--- config.mk ---
export PLATFORM = ihp-sg13g2
export DESIGN_NAME = proc_step_controller
export DESIGN_NICKNAME = d
export VERILOG_FILES = /design/src/rtl/proc_ctrl_pkg.sv /design/src/rtl/key_debouncer.sv /design/src/rtl/proc_step_controller.sv
export SDC_FILE = /design/constraint.sdc
export NUM_CORES = 1
export LEC_CHECK = 0
export CAP_MARGIN = 20
export CELL_PAD_IN_SITES_DETAIL_PLACEMENT = 0
export CELL_PAD_IN_SITES_GLOBAL_PLACEMENT = 2
export CORE_MARGIN = 20
export CORE_UTILIZATION = 42
export CTS_CLUSTER_DIAMETER = 60
export DETAILED_ROUTE_END_ITERATION = 8
export DONT_BUFFER_PORTS = 1
export PLACE_DENSITY_LB_ADDON = 0.1
export SLEW_MARGIN = 25
export SYNTH_ARGS = -nofsm -noshare
export SYNTH_HDL_FRONTEND = slang
export SYNTH_SLANG_ARGS = --single-unit
--- constraint.sdc ---
create_clock -name GClock -period 2.9 [get_ports GClock]
set_clock_uncertainty 0.15 [all_clocks]
set_input_delay 0.58 -clock GClock [delete_from_list [all_inputs] [get_ports GClock]]
set_output_delay 0.58 -clock GClock [all_outputs]
set_load 0.02 [all_outputs]
--- src/rtl/proc_ctrl_pkg.sv ---
// rtl/proc_ctrl_pkg.sv - shared state encoding and constants for the step controller
`timescale 1ns/1ps
package proc_ctrl_pkg;

    localparam int STATE_W = 2;
    localparam logic [5:0] HALT_OPCODE = 6'h3F;

    typedef enum logic [STATE_W-1:0] {
        IDLE  = 2'b00,
        PULSE = 2'b01,
        RUN   = 2'b10,
        HALT  = 2'b11
    } state_e;

    function automatic logic is_halt(input logic [5:0] opcode);
        return opcode == HALT_OPCODE;
    endfunction

endpackage

--- src/rtl/key_debouncer.sv ---
// rtl/key_debouncer.sv - synchronizer, stability filter and press-edge detector for an active-low key
`timescale 1ns/1ps
module key_debouncer #(
    parameter int DEBOUNCE_CYCLES = 500000
) (
    input  logic GClock,
    input  logic GReset,
    input  logic KeyRaw,
    output logic KeyLevel,
    output logic PressEvent
);

    localparam int CW = (DEBOUNCE_CYCLES > 1) ? $clog2(DEBOUNCE_CYCLES) : 1;

    logic          sync1_q, sync1_d;
    logic          sync2_q, sync2_d;
    logic          level_q, level_d;
    logic          prev_q, prev_d;
    logic          press_q, press_d;
    logic [CW-1:0] cnt_q, cnt_d;

    always_comb begin
        sync1_d = KeyRaw;
        sync2_d = sync1_q;
        level_d = level_q;
        prev_d  = level_q;
        press_d = prev_q & ~level_q;
        cnt_d   = '0;
        // Level follows only after DEBOUNCE_CYCLES consecutive disagreeing samples
        if (sync2_q != level_q) begin
            if (cnt_q == CW'(DEBOUNCE_CYCLES - 1)) begin
                level_d = sync2_q;
            end else begin
                cnt_d = cnt_q + 1'b1;
            end
        end
    end

    always_ff @(posedge GClock or posedge GReset) begin
        if (GReset) begin
            sync1_q <= 1'b1;
            sync2_q <= 1'b1;
            level_q <= 1'b1;
            prev_q  <= 1'b1;
            press_q <= 1'b0;
            cnt_q   <= '0;
        end else begin
            sync1_q <= sync1_d;
            sync2_q <= sync2_d;
            level_q <= level_d;
            prev_q  <= prev_d;
            press_q <= press_d;
            cnt_q   <= cnt_d;
        end
    end

    assign KeyLevel   = level_q;
    assign PressEvent = press_q;

endmodule

--- src/rtl/proc_step_controller.sv ---
// rtl/proc_step_controller.sv - gated processor clock/reset generator with single-step, free-run and halt detection
`timescale 1ns/1ps
module proc_step_controller import proc_ctrl_pkg::*; #(
    parameter int DEBOUNCE_CYCLES = 500000,
    parameter int RUN_DIV         = 25000000,
    parameter int PULSE_W         = 4,
    parameter int CNT_W           = 16
) (
    input  logic               GClock,
    input  logic               GReset,
    input  logic               StepKey,
    input  logic               RunSw,
    input  logic [31:0]        InstructionIn,
    output logic               ProcClock,
    output logic               ProcResetBar,
    output logic [CNT_W-1:0]   CycleCount,
    output logic               Halted,
    output logic [STATE_W-1:0] StateOut
);

    localparam int DIV_W = (RUN_DIV > 1) ? $clog2(RUN_DIV) : 1;
    localparam int PC_W  = $clog2(2 * PULSE_W) + 1;

    logic key_level;
    logic press_event;
    logic unused_bits;

    key_debouncer #(.DEBOUNCE_CYCLES(DEBOUNCE_CYCLES)) u_key (
        .GClock     (GClock),
        .GReset     (GReset),
        .KeyRaw     (StepKey),
        .KeyLevel   (key_level),
        .PressEvent (press_event)
    );

    assign unused_bits = ^{InstructionIn[25:0], key_level};

    state_e            state_q, state_d;
    logic              ret_run_q, ret_run_d;
    logic [DIV_W-1:0]  div_q, div_d;
    logic [PC_W-1:0]   pcnt_q, pcnt_d;
    logic              proc_clk_q, proc_clk_d;
    logic              halted_q, halted_d;
    logic [CNT_W-1:0]  cnt_q, cnt_d;
    logic              rst_sh_q, rst_sh_d;
    logic              rstb_q, rstb_d;
    logic              fire, run_tick, div_term;

    always_comb begin
        state_d    = state_q;
        ret_run_d  = ret_run_q;
        div_d      = div_q;
        pcnt_d     = pcnt_q;
        proc_clk_d = proc_clk_q;
        halted_d   = halted_q;
        cnt_d      = cnt_q;
        rst_sh_d   = 1'b1;
        rstb_d     = rst_sh_q;
        fire       = 1'b0;
        run_tick   = 1'b0;
        div_term   = (div_q == DIV_W'(RUN_DIV - 1));

        unique case (state_q)
            IDLE: begin
                if (rstb_q) begin
                    if (RunSw) begin
                        state_d = RUN;
                        div_d   = '0;
                    end else if (press_event) begin
                        fire      = 1'b1;
                        ret_run_d = 1'b0;
                    end
                end
            end
            RUN: begin
                run_tick = 1'b1;
                if (!RunSw) begin
                    state_d = IDLE;
                end else if (div_term) begin
                    fire      = 1'b1;
                    ret_run_d = 1'b1;
                end
            end
            PULSE: begin
                run_tick = ret_run_q;
                pcnt_d   = pcnt_q + 1'b1;
                if (pcnt_q == PC_W'(PULSE_W - 1)) begin
                    proc_clk_d = 1'b0;
                end
                // End of the low phase behaves like a RUN cycle so back-to-back pulses stay on period
                if (pcnt_q == PC_W'(2 * PULSE_W - 1)) begin
                    if (!ret_run_q || !RunSw) begin
                        state_d = IDLE;
                    end else if (div_term) begin
                        fire = 1'b1;
                    end else begin
                        state_d = RUN;
                    end
                end
            end
            HALT: begin
            end
        endcase

        if (run_tick) begin
            div_d = div_term ? '0 : div_q + 1'b1;
        end

        if (fire) begin
            if (is_halt(InstructionIn[31:26])) begin
                state_d    = HALT;
                halted_d   = 1'b1;
                proc_clk_d = 1'b0;
            end else begin
                state_d    = PULSE;
                pcnt_d     = '0;
                proc_clk_d = 1'b1;
                cnt_d      = cnt_q + 1'b1;
            end
        end
    end

    always_ff @(posedge GClock or posedge GReset) begin
        if (GReset) begin
            state_q    <= IDLE;
            ret_run_q  <= 1'b0;
            div_q      <= '0;
            pcnt_q     <= '0;
            proc_clk_q <= 1'b0;
            halted_q   <= 1'b0;
            cnt_q      <= '0;
            rst_sh_q   <= 1'b0;
            rstb_q     <= 1'b0;
        end else begin
            state_q    <= state_d;
            ret_run_q  <= ret_run_d;
            div_q      <= div_d;
            pcnt_q     <= pcnt_d;
            proc_clk_q <= proc_clk_d;
            halted_q   <= halted_d;
            cnt_q      <= cnt_d;
            rst_sh_q   <= rst_sh_d;
            rstb_q     <= rstb_d;
        end
    end

    assign ProcClock    = proc_clk_q;
    assign ProcResetBar = rstb_q;
    assign CycleCount   = cnt_q;
    assign Halted       = halted_q;
    assign StateOut     = state_q;

endmodule

==> flow_summary.yaml, run 1 <==
status:
  status: "finished with violations"
  violated_checks: "max-fanout violations"
clock_network:
  cts.root.buffer_cell: "buf_4"
  cts_hold_buffers: 0
  cts_resized: 0
  htree_num_levels: 4
  cts_made_buffers: 17
  clock_tree_from_tritoncts: "built"
  clock_latency_ns: 0.33
  number_of_setup_buffers_added_after_cts: 0
  clock-sinks: 76
  clock_path_buffers: 2
  clkTransAtPathRegs_ns: 0.04
critical_path:
  required_ns: 2.96
  crit_slowest_cell: "nor4_1"
  startpoint_type: "flop"
  cp_num_buf_inv: 1
  timing_worst_setup_path_type: "flop to flop"
  crit_path_frequent_cell: "o21ai_1"
  cp_cell_sequence: "and4_1, buf_1, nand4_1, nor4_1, a221oi_1, o21ai_1, o21ai_1"
  critPathArrivalTime_ns: 2.06
  crit_fanout: 8
  worst_path_largest_cell_delay_ns: 0.43
  worstSetupEndpointType: "flop"
  timing.critical_path.max_delay_family: "simple AND/OR/NAND/NOR gates"
sta:
  setup-violations-final: 0
  min_setup_slack_post_route_ns: 0.9052
  timing.final.crit_period_ns: 1.995
  final.period_utilization_pct: 68.79
  setup_repair_after_global_routing_missed_its_margin: "no"
  achievable-frequency_ghz: 0.5013
  slew_headroom_pct: 78.42
  setup_tns_ns: 0
  number_of_max_fanout_violations_in_the_final_report: 1
  drv_slew: 0
  final-hold-violation-count: 0
  worst_slew_pin_tran_ns: 0.5412
logic_synthesis:
  synth_top_area_share_pct: 53.49
  synth_common_cells: "dfrbpq_1 (76), o21ai_1 (40), nor2_1 (39), nand2_1 (33), xnor2_1 (24)"
  per_instance_average_area_after_synthesis_sq_um: 17.27
  syn-num-nets: 439
  ys_top_cells_by_area: "dfrbpq_1 (53%), o21ai_1 (5.2%), xnor2_1 (5.0%), nor2_1 (4.1%), xor2_1 (3.8%)"
  synth.distinct_cells: 31
  synthesis.yosys.warnings: 1
  synthFlopType: "dfrbpq_1"
  synthesis.area_sq_mm: 0.006960
  synth_cells: 403
  post-synth-top-count-cell: "dfrbpq_1"
  seq_total_area_yosys_pct: 53.49
  ys_seq_elements: 76
  synth.largest_area_cell: "dfrbpq_1"
placement:
  numPortBuffers: 0
  hpwlAfterDp_um: 8145
  placed_cells: 414
  placement.setup.worst_slack_ns: 0.8816
  postPlaceCellArea_sq_mm: 0.006995
  finalWeightedCongestion: 0.4865
detailed_routing:
  drt_pass1_iterations: 4
  routed_via_density: 6.545
  remaining_drc_errors: 0
  vias: 2847
  drt-total-wl_um: 11150
  route.antenna.remaining_nets: 0
  route.detailed.wl_per_inst_um: 25.62
  first_iter_violations: 127
grt:
  grtUsageTotal_pct: 5.712
  grt_start_max_net_pins: 17
  grt_pass1_vias: 3042
  gr-total-overflow: 0
  grt_antenna_before_repair: 0
  wire_length_of_the_first_global_routing_pass_um: 18770
die:
  row_count: 33
  floorplan.die.width_um: 168.7
  chipHeight_um: 168.7
  io_pins: 57
  design.core.area_sq_mm: 0.01599
  initial_utilization_pct: 43.54
  taps: 0
  design.die.area_sq_mm: 0.02847
cells_and_area:
  area_delta_synth_final_pct: 6.439
  n_antenna_cell: 0
  design.final.nets: 469
  final_cells: 435
  share_of_post_route_cells_with_drive_strength_above_1_pct: 5.057
  final_area_sq_mm: 0.007408
power:
  p_leak_uw: 0.5704
  vdd.ir_drop.worst_mv: 2.587
  power_density_mw_per_mm2: 363.9
worst_hold_path:
  hold_path_class: "flop to flop"
flow_run:
  drv_cap: 0
## through the flow
step / utilization [%] / power [uW] / hold WS (ns)
finish: 46.34 / 2696 / 0.03901
global route: 46.34 / 2825 / 0.03994
CTS: 46.34 / 2722 / 0.04414
detailed placement: 43.75 / 2017 / 0.03422
global placement: 43.75 / 2016 / 0.03602
floorplan: - / 1901 / 0.03358
## worst register-to-register path, stage delays in order (launching register included)
cell,delay (ns)
dfrbpq_1,0.24
and4_1,0.18
buf_1,0.16
nand4_1,0.38
nor4_1,0.43
a221oi_1,0.16
o21ai_1,0.12
o21ai_1,0.06
## metal layers
layer   share of wire, %  track usage (%)  vias to the layer above  wire [um]
Metal5                 0                0                        -          0
Metal4               1.1                0                        0        120
Metal2                53            13.78                     1304       5960
Metal1                 -                -                     1517          -
Metal3                45            9.541                       26       5063
## final timing paths
check | from | depth (start not counted) | endpoint | slack (ns)
max in group asynchronous | GReset | 3 | u_key.cnt_q[17] | 1.71
min in group asynchronous | GReset | 1 | rst_sh_q | 0.34
max | div_q[0] | 7 | div_q[19] | 0.91
min reg2reg | rst_sh_q | 0 | ProcResetBar | 0.04
max reg2reg | div_q[0] | 7 | div_q[19] | 0.91
min | rst_sh_q | 0 | ProcResetBar | 0.04
## state kept, by name (all words and copies together) (netlist names)
signal	flops
CycleCount	16
pcnt_q	4
u_key.cnt_q	19
ProcClock	1
ProcResetBar	1
u_key.prev_q	1
StateOut	2
u_key.sync1_q	1
u_key.KeyLevel	1
u_key.PressEvent	1
Halted	1
rst_sh_q	1
div_q	25
ret_run_q	1
u_key.sync2_q	1
## report_power, final
group	total, uW	switching, uW	internal [uW]
clock	698	278	419
combinational	434	294	140
sequential	1560	47.8	1520
total	2700	620	2070
## layout make-up
cell class	instances	area [sq um]
repair buffers	27	196.0
clock buffers	17	391.9
tie cells	1	7.258
flip-flops and latches	76	3723
clock inverters	4	21.77
fillers	943	8578
multi-input cells	288	2948
inverters	22	119.8
## cell usage in the layout (no fill, tap or decap)
| cell type | synthesis | final |
|---|---|---|
| a21o_1 | 9 | 9 |
| a21oi_1 | 11 | 11 |
| a221oi_1 | 5 | 5 |
| a22oi_1 | 4 | 4 |
| and2_1 | 8 | 8 |
| and3_1 | 7 | 7 |
| and4_1 | 7 | 7 |
| buf_1 | 10 | 27 |
| buf_4 | 1 | 1 |
| buf_8 | 2 | 16 |
| dfrbpq_1 | 76 | 76 |
| inv_1 | 22 | 26 |
| mux2_1 | 1 | 1 |
| nand2_1 | 33 | 33 |
| nand2b_1 | 8 | 8 |
| nand3_1 | 22 | 22 |
| nand3b_1 | 1 | 1 |
| nand4_1 | 10 | 10 |
| nor2_1 | 39 | 39 |
| nor2b_1 | 5 | 5 |
| nor3_1 | 14 | 14 |
| nor3_2 | 3 | 3 |
| nor4_1 | 10 | 10 |
| nor4_2 | 2 | 2 |
| o21ai_1 | 40 | 40 |
| or2_1 | 5 | 5 |
| or4_1 | 2 | 2 |
| tiehi | 1 | 1 |
| xnor2_1 | 24 | 24 |
| xor2_1 | 18 | 18 |
## logic make-up after synthesis
logic type      share of synthesized area (%)
xor+xnor                                8.759
compound gates                          9.956
simple gates                            23.38
buf+inv                                 4.041
other cells                            0.1043
mux                                    0.2607
flops                                   53.49
No activity file was read; power rests on OpenSTA's default activity.
==> run 2, diff against run 1 <==
- CORE_UTILIZATION: 42 -> 38
- clock period: 2.9 -> 1.69 ns (I/O delays scaled with it)
==> run 2 against run 1 <==
Against the previous run:
- non-clock buffer count is 58 higher
- core utilization is 1.9 points lower
- via count is 4.3% higher
- largest power group unchanged
- sequential power is 71% higher
- worst hold slack better by 0.0042 ns
- the run still ends with max-fanout violations unresolved
- highest routed layer unchanged
- critical endpoint is now CycleCount[9]
==> flow_summary.yaml, run 2 (synthesis results as in run 1) <==
status:
  status: "finished with violations"
  violated_checks: "max-fanout violations"
flow_run:
  drv_cap: 0
power:
  internal-power_uw: 3619
  vdd.ir_drop.worst_mv: 5.142
  p_leak_uw: 0.6499
  combPwrFrac_pct: 18.0
  power_frac_seq_pct: 56.5
  p_sw_share_pct: 23.09
  power_density_mw_per_mm2: 593.9
  power_frac_clock_pct: 25.5
  power_uw: 4707
  p_switching_uw: 1087
grt:
  grt_pass1_vias: 3064
  wire_length_of_the_first_global_routing_pass_um: 18900
  grtUsageTotal_pct: 5.327
  grt_antenna_before_repair: 0
  grt_start_max_net_pins: 17
  gr-total-overflow: 0
cells_and_area:
  design.final.nets: 527
  final_cells: 493
  most_common_cell_after_layout_fill_and_taps_aside: "dfrbpq_1"
  share_of_post_route_cells_with_drive_strength_above_1_pct: 8.114
  largest_register_ff_count: 25
  n_antenna_cell: 0
  most_flop_heavy_register: "div_q"
  area_delta_synth_final_pct: 13.87
  final_cell_mix: "dfrbpq_1 (76), buf_1 (71), o21ai_1 (40), nor2_1 (39), nand2_1 (33)"
die:
  chipHeight_um: 175.3
  initial_utilization_pct: 39.00
  design.core.area_sq_mm: 0.01784
  floorplan.die.width_um: 175.3
  design.die.area_sq_mm: 0.03074
  taps: 0
  row_count: 35
  io_pins: 57
sta:
  final-hold-violation-count: 0
  drv_slew: 0
  final.period_utilization_pct: 94.59
  final.hold.worst_slack_ns: 0.04324
  worst_slew_pin_tran_ns: 0.2432
  slew_headroom_pct: 90.30
  setup-violations-final: 0
  timing.final.crit_period_ns: 1.598
  achievable-frequency_ghz: 0.6256
  setup_repair_after_global_routing_missed_its_margin: "yes"
  number_of_max_fanout_violations_in_the_final_report: 1
detailed_routing:
  route.detailed.wl_per_inst_um: 23.87
  route.antenna.remaining_nets: 0
  drt_pass1_iterations: 4
  metal3WireLength_um: 4987
  vias: 2969
  drt-total-wl_um: 11770
  top_layer: "Metal4"
  first_iter_violations: 149
  remaining_drc_errors: 0
  metal4_wirelength_um: 86
  route.layer.metal2.wl_um: 6693
  routed_via_density: 6.022
critical_path:
  crit_fanout: 8
  timing_worst_setup_path_type: "flop to flop"
  required_ns: 1.75
  worstSetupEndpointType: "flop"
  critPathArrivalTime_ns: 1.66
  startpoint_type: "flop"
clock_network:
  clock_path_buffers: 2
  htree_num_levels: 4
  clkTransAtPathRegs_ns: 0.03
  clock_latency_ns: 0.34
  cts_made_buffers: 17
  cts.root.buffer_cell: "buf_4"
  clock-sinks: 76
  clock_tree_from_tritoncts: "built"
worst_hold_path:
  hold_path_class: "flop to flop"
placement:
  placed_cells: 463
  numPortBuffers: 0
  hpwlAfterDp_um: 8778
  finalWeightedCongestion: 0.4974
[run 2: metal layers]
metal	up-vias	global-route usage, %
Metal5	-	0
Metal2	1308	13.51
Metal1	1637	-
Metal4	0	0.05888
Metal3	24	8.350
[run 2: area by class of cell]
cell class / instances / area [sq um]
repair buffers: 85 / 678.6
fillers: 1102 / 9919
tie cells: 1 / 7.258
multi-input cells: 288 / 2981
clock inverters: 4 / 21.77
inverters: 22 / 121.6
flip-flops and latches: 76 / 3723
clock buffers: 17 / 391.9
[run 2: repair_timing]
item / in CTS / in global routing
hold endpoints to repair: 1 / 1
endpoints found under the setup margin: 2 / 18
pin swaps: 0 / 6
setup buffers: 0 / 7
hold buffers: 1 / 1
gates resized for setup: 1 / 7
[run 2: path summary, 6_finish.rpt]
kind | from | to | slack, ns | cells past startpoint
setup reg to reg | div_q[21] | CycleCount[9] | 0.09 | 8
max in group asynchronous | GReset | div_q[8] | 0.50 | 4
hold reg to reg | rst_sh_q | ProcResetBar | 0.04 | 0
hold / removal | rst_sh_q | ProcResetBar | 0.04 | 0
min in group asynchronous | GReset | u_key.cnt_q[4] | 0.40 | 2
setup / recovery | div_q[21] | CycleCount[9] | 0.09 | 8
[run 2: critical path: stages (launching register included)]
cell      delay [ns]
dfrbpq_1        0.18
nand4_1         0.17
or2_1           0.18
nor4_2          0.23
a22oi_1         0.17
buf_4           0.13
buf_1           0.08
nor3_2          0.08
xnor2_1         0.10
[run 2: through the flow]
stage	setup TNS [ns]	area (sq um)	utilization (%)	setup slack, ns
after floorplan	0	6962	-	0.09688
after global placement	0	7379	41.35	0.009460
after detailed placement	-0.01292	7379	41.35	-0.008157
after CTS	0	7811	43.77	0.006192
after global routing	-0.1182	7925	44.41	-0.03338
final	0	7925	44.41	0.09151
[run 2: power by group through the flow]
stage / clock network [uW] / registers [uW] / logic (uW)
finish: 1200 / 2660 / 848
floorplan: 0 / 2710 / 550
CTS: 1230 / 2660 / 861
detailed placement: 0 / 2680 / 852
global route: 1300 / 2670 / 967
global placement: 0 / 2680 / 861
==> run 3, diff against run 2 <==
- CORE_MARGIN: 20 -> 22
==> run 3 against run 2 <==
Against the previous run:
- the run still ends with max-fanout violations unresolved
- non-clock buffer count shrank 2
- sequential cell count is the same
- worst hold slack gained 0.0027 ns
- clock power is essentially flat
- sequential power is essentially flat
- maximum frequency is essentially flat
- largest cell class unchanged
==> flow_summary.yaml, run 3 (synthesis results as in run 1) <==
status:
  status: "finished with violations"
  violated_checks: "max-fanout violations"
detailed_routing:
  routed_via_density: 6.029
  first_iter_violations: 103
  drt_pass1_iterations: 4
  vias: 2960
  remaining_drc_errors: 0
  drt-total-wl_um: 11770
  route.antenna.remaining_nets: 0
  route.detailed.wl_per_inst_um: 23.96
critical_path:
  critPathArrivalTime_ns: 1.66
  worstSetupEndpointType: "flop"
  timing_worst_setup_path_type: "flop to flop"
  startpoint_type: "flop"
  crit_fanout: 5
  required_ns: 1.75
cells_and_area:
  share_of_post_route_cells_with_drive_strength_above_1_pct: 8.350
  most_flop_heavy_register: "div_q"
  area_delta_synth_final_pct: 13.63
  design.final.nets: 525
  largest_register_ff_count: 25
  n_antenna_cell: 0
  final_area_sq_mm: 0.007909
  final_cell_mix: "dfrbpq_1 (76), buf_1 (67), o21ai_1 (40), nor2_1 (39), nand2_1 (33)"
  most_common_cell_after_layout_fill_and_taps_aside: "dfrbpq_1"
power:
  vdd.ir_drop.worst_mv: 8.451
  power_uw: 4712
  power_density_mw_per_mm2: 595.8
  p_leak_uw: 0.6528
sta:
  setup-violations-final: 0
  setup_tns_ns: 0
  final-hold-violation-count: 0
  number_of_max_fanout_violations_in_the_final_report: 1
  min_setup_slack_post_route_ns: 0.09286
  timing.final.crit_period_ns: 1.597
  worst_slew_pin_tran_ns: 0.2420
  achievable-frequency_ghz: 0.6261
  drv_slew: 0
  setup_repair_after_global_routing_missed_its_margin: "no"
  final.period_utilization_pct: 94.51
  final.hold.worst_slack_ns: 0.04590
  slew_headroom_pct: 90.35
clock_network:
  clock_tree_from_tritoncts: "built"
  clock_path_buffers: 2
  clock-sinks: 76
  cts_made_buffers: 17
  cts.root.buffer_cell: "buf_4"
  clock_latency_ns: 0.33
  clkTransAtPathRegs_ns: 0.04
  htree_num_levels: 4
die:
  design.die.area_sq_mm: 0.03216
  initial_utilization_pct: 39.00
  design.core.area_sq_mm: 0.01784
  taps: 0
  floorplan.die.width_um: 179.3
  row_count: 35
  io_pins: 57
  chipHeight_um: 179.3
worst_hold_path:
  hold_path_class: "flop to flop"
flow_run:
  drv_cap: 0
placement:
  hpwlAfterDp_um: 9053
  postPlaceCellArea_sq_mm: 0.007386
  placement.setup.worst_slack_ns: 0.001543
  finalWeightedCongestion: 0.4944
  numPortBuffers: 0
grt:
  grt_start_max_net_pins: 17
  grtUsageTotal_pct: 5.353
  gr-total-overflow: 0
  wire_length_of_the_first_global_routing_pass_um: 19380
  grt_antenna_before_repair: 0
  grt_pass1_vias: 3143
[run 3: cell types whose count changed in the layout (fill, tap and decap cells not counted), sizes merged]
cell,previous run,this run
dlygate4sd3,2,1
buf,100,99
[run 3: worst paths after layout]
path,slack [ns],startpoint,cells past startpoint,end
min,0.05,u_key.sync1_q,0,u_key.sync2_q
max,0.09,div_q[10],8,CycleCount[2]
max in group asynchronous,0.88,GReset,3,div_q[12]
max reg2reg,0.09,div_q[10],8,CycleCount[2]
min reg2reg,0.05,u_key.sync1_q,0,u_key.sync2_q
min in group asynchronous,0.14,GReset,2,u_key.cnt_q[14]
[run 3: per-stage QoR]
| stage | cells | utilization, % |
|---|---|---|
| finish | 491 | 44.32 |
| global route | 491 | 44.32 |
| CTS | 485 | 43.80 |
| detailed placement | 463 | 41.39 |
| global placement | 463 | 41.39 |
| floorplan | 403 | - |
[run 3: repair_timing]
item,in CTS,in global routing
pin swaps,1,3
setup buffers,0,6
endpoints found under the hold margin,1,0
setup endpoints to repair,1,32
gates resized for setup,0,6
cloned,0,0
hold buffers,1,0
[run 3: layout make-up]
type | instances | area [sq um]
Timing Repair Buffer | 83 | 665.9
Clock inverter | 4 | 21.77
Tie cell | 1 | 7.258
Sequential cell | 76 | 3723
Inverter | 22 | 121.6
Clock buffer | 17 | 391.9
Fill cell | 1083 | 9936
Multi-Input combinational cell | 288 | 2977
[run 3: metal layers]
metal	wire length (um)	part of all wire, %	vias to the layer above	GRT usage [%]
Metal2	6434	55	1311	13.36
Metal3	5235	44	17	8.600
Metal1	-	-	1632	-
Metal4	97	0.82	0	0
Metal5	0	0	-	0
[run 3: power by group]
| group | internal [uW] | total (uW) | switching, uW |
|---|---|---|---|
| logic | 306 | 850 | 544 |
| clock network | 720 | 1200 | 482 |
| registers | 2600 | 2660 | 58.9 |
| total | 3630 | 4710 | 1090 |
[run 3: worst max-delay path, cell delays in order, from the launching register on]
cell and delay, ns:
dfrbpq_1 0.19, nor4_2 0.16, nand4_1 0.17, nor4_2 0.14
buf_2 0.12, buf_1 0.11, a21o_1 0.19, nand3_1 0.12
xnor2_1 0.12
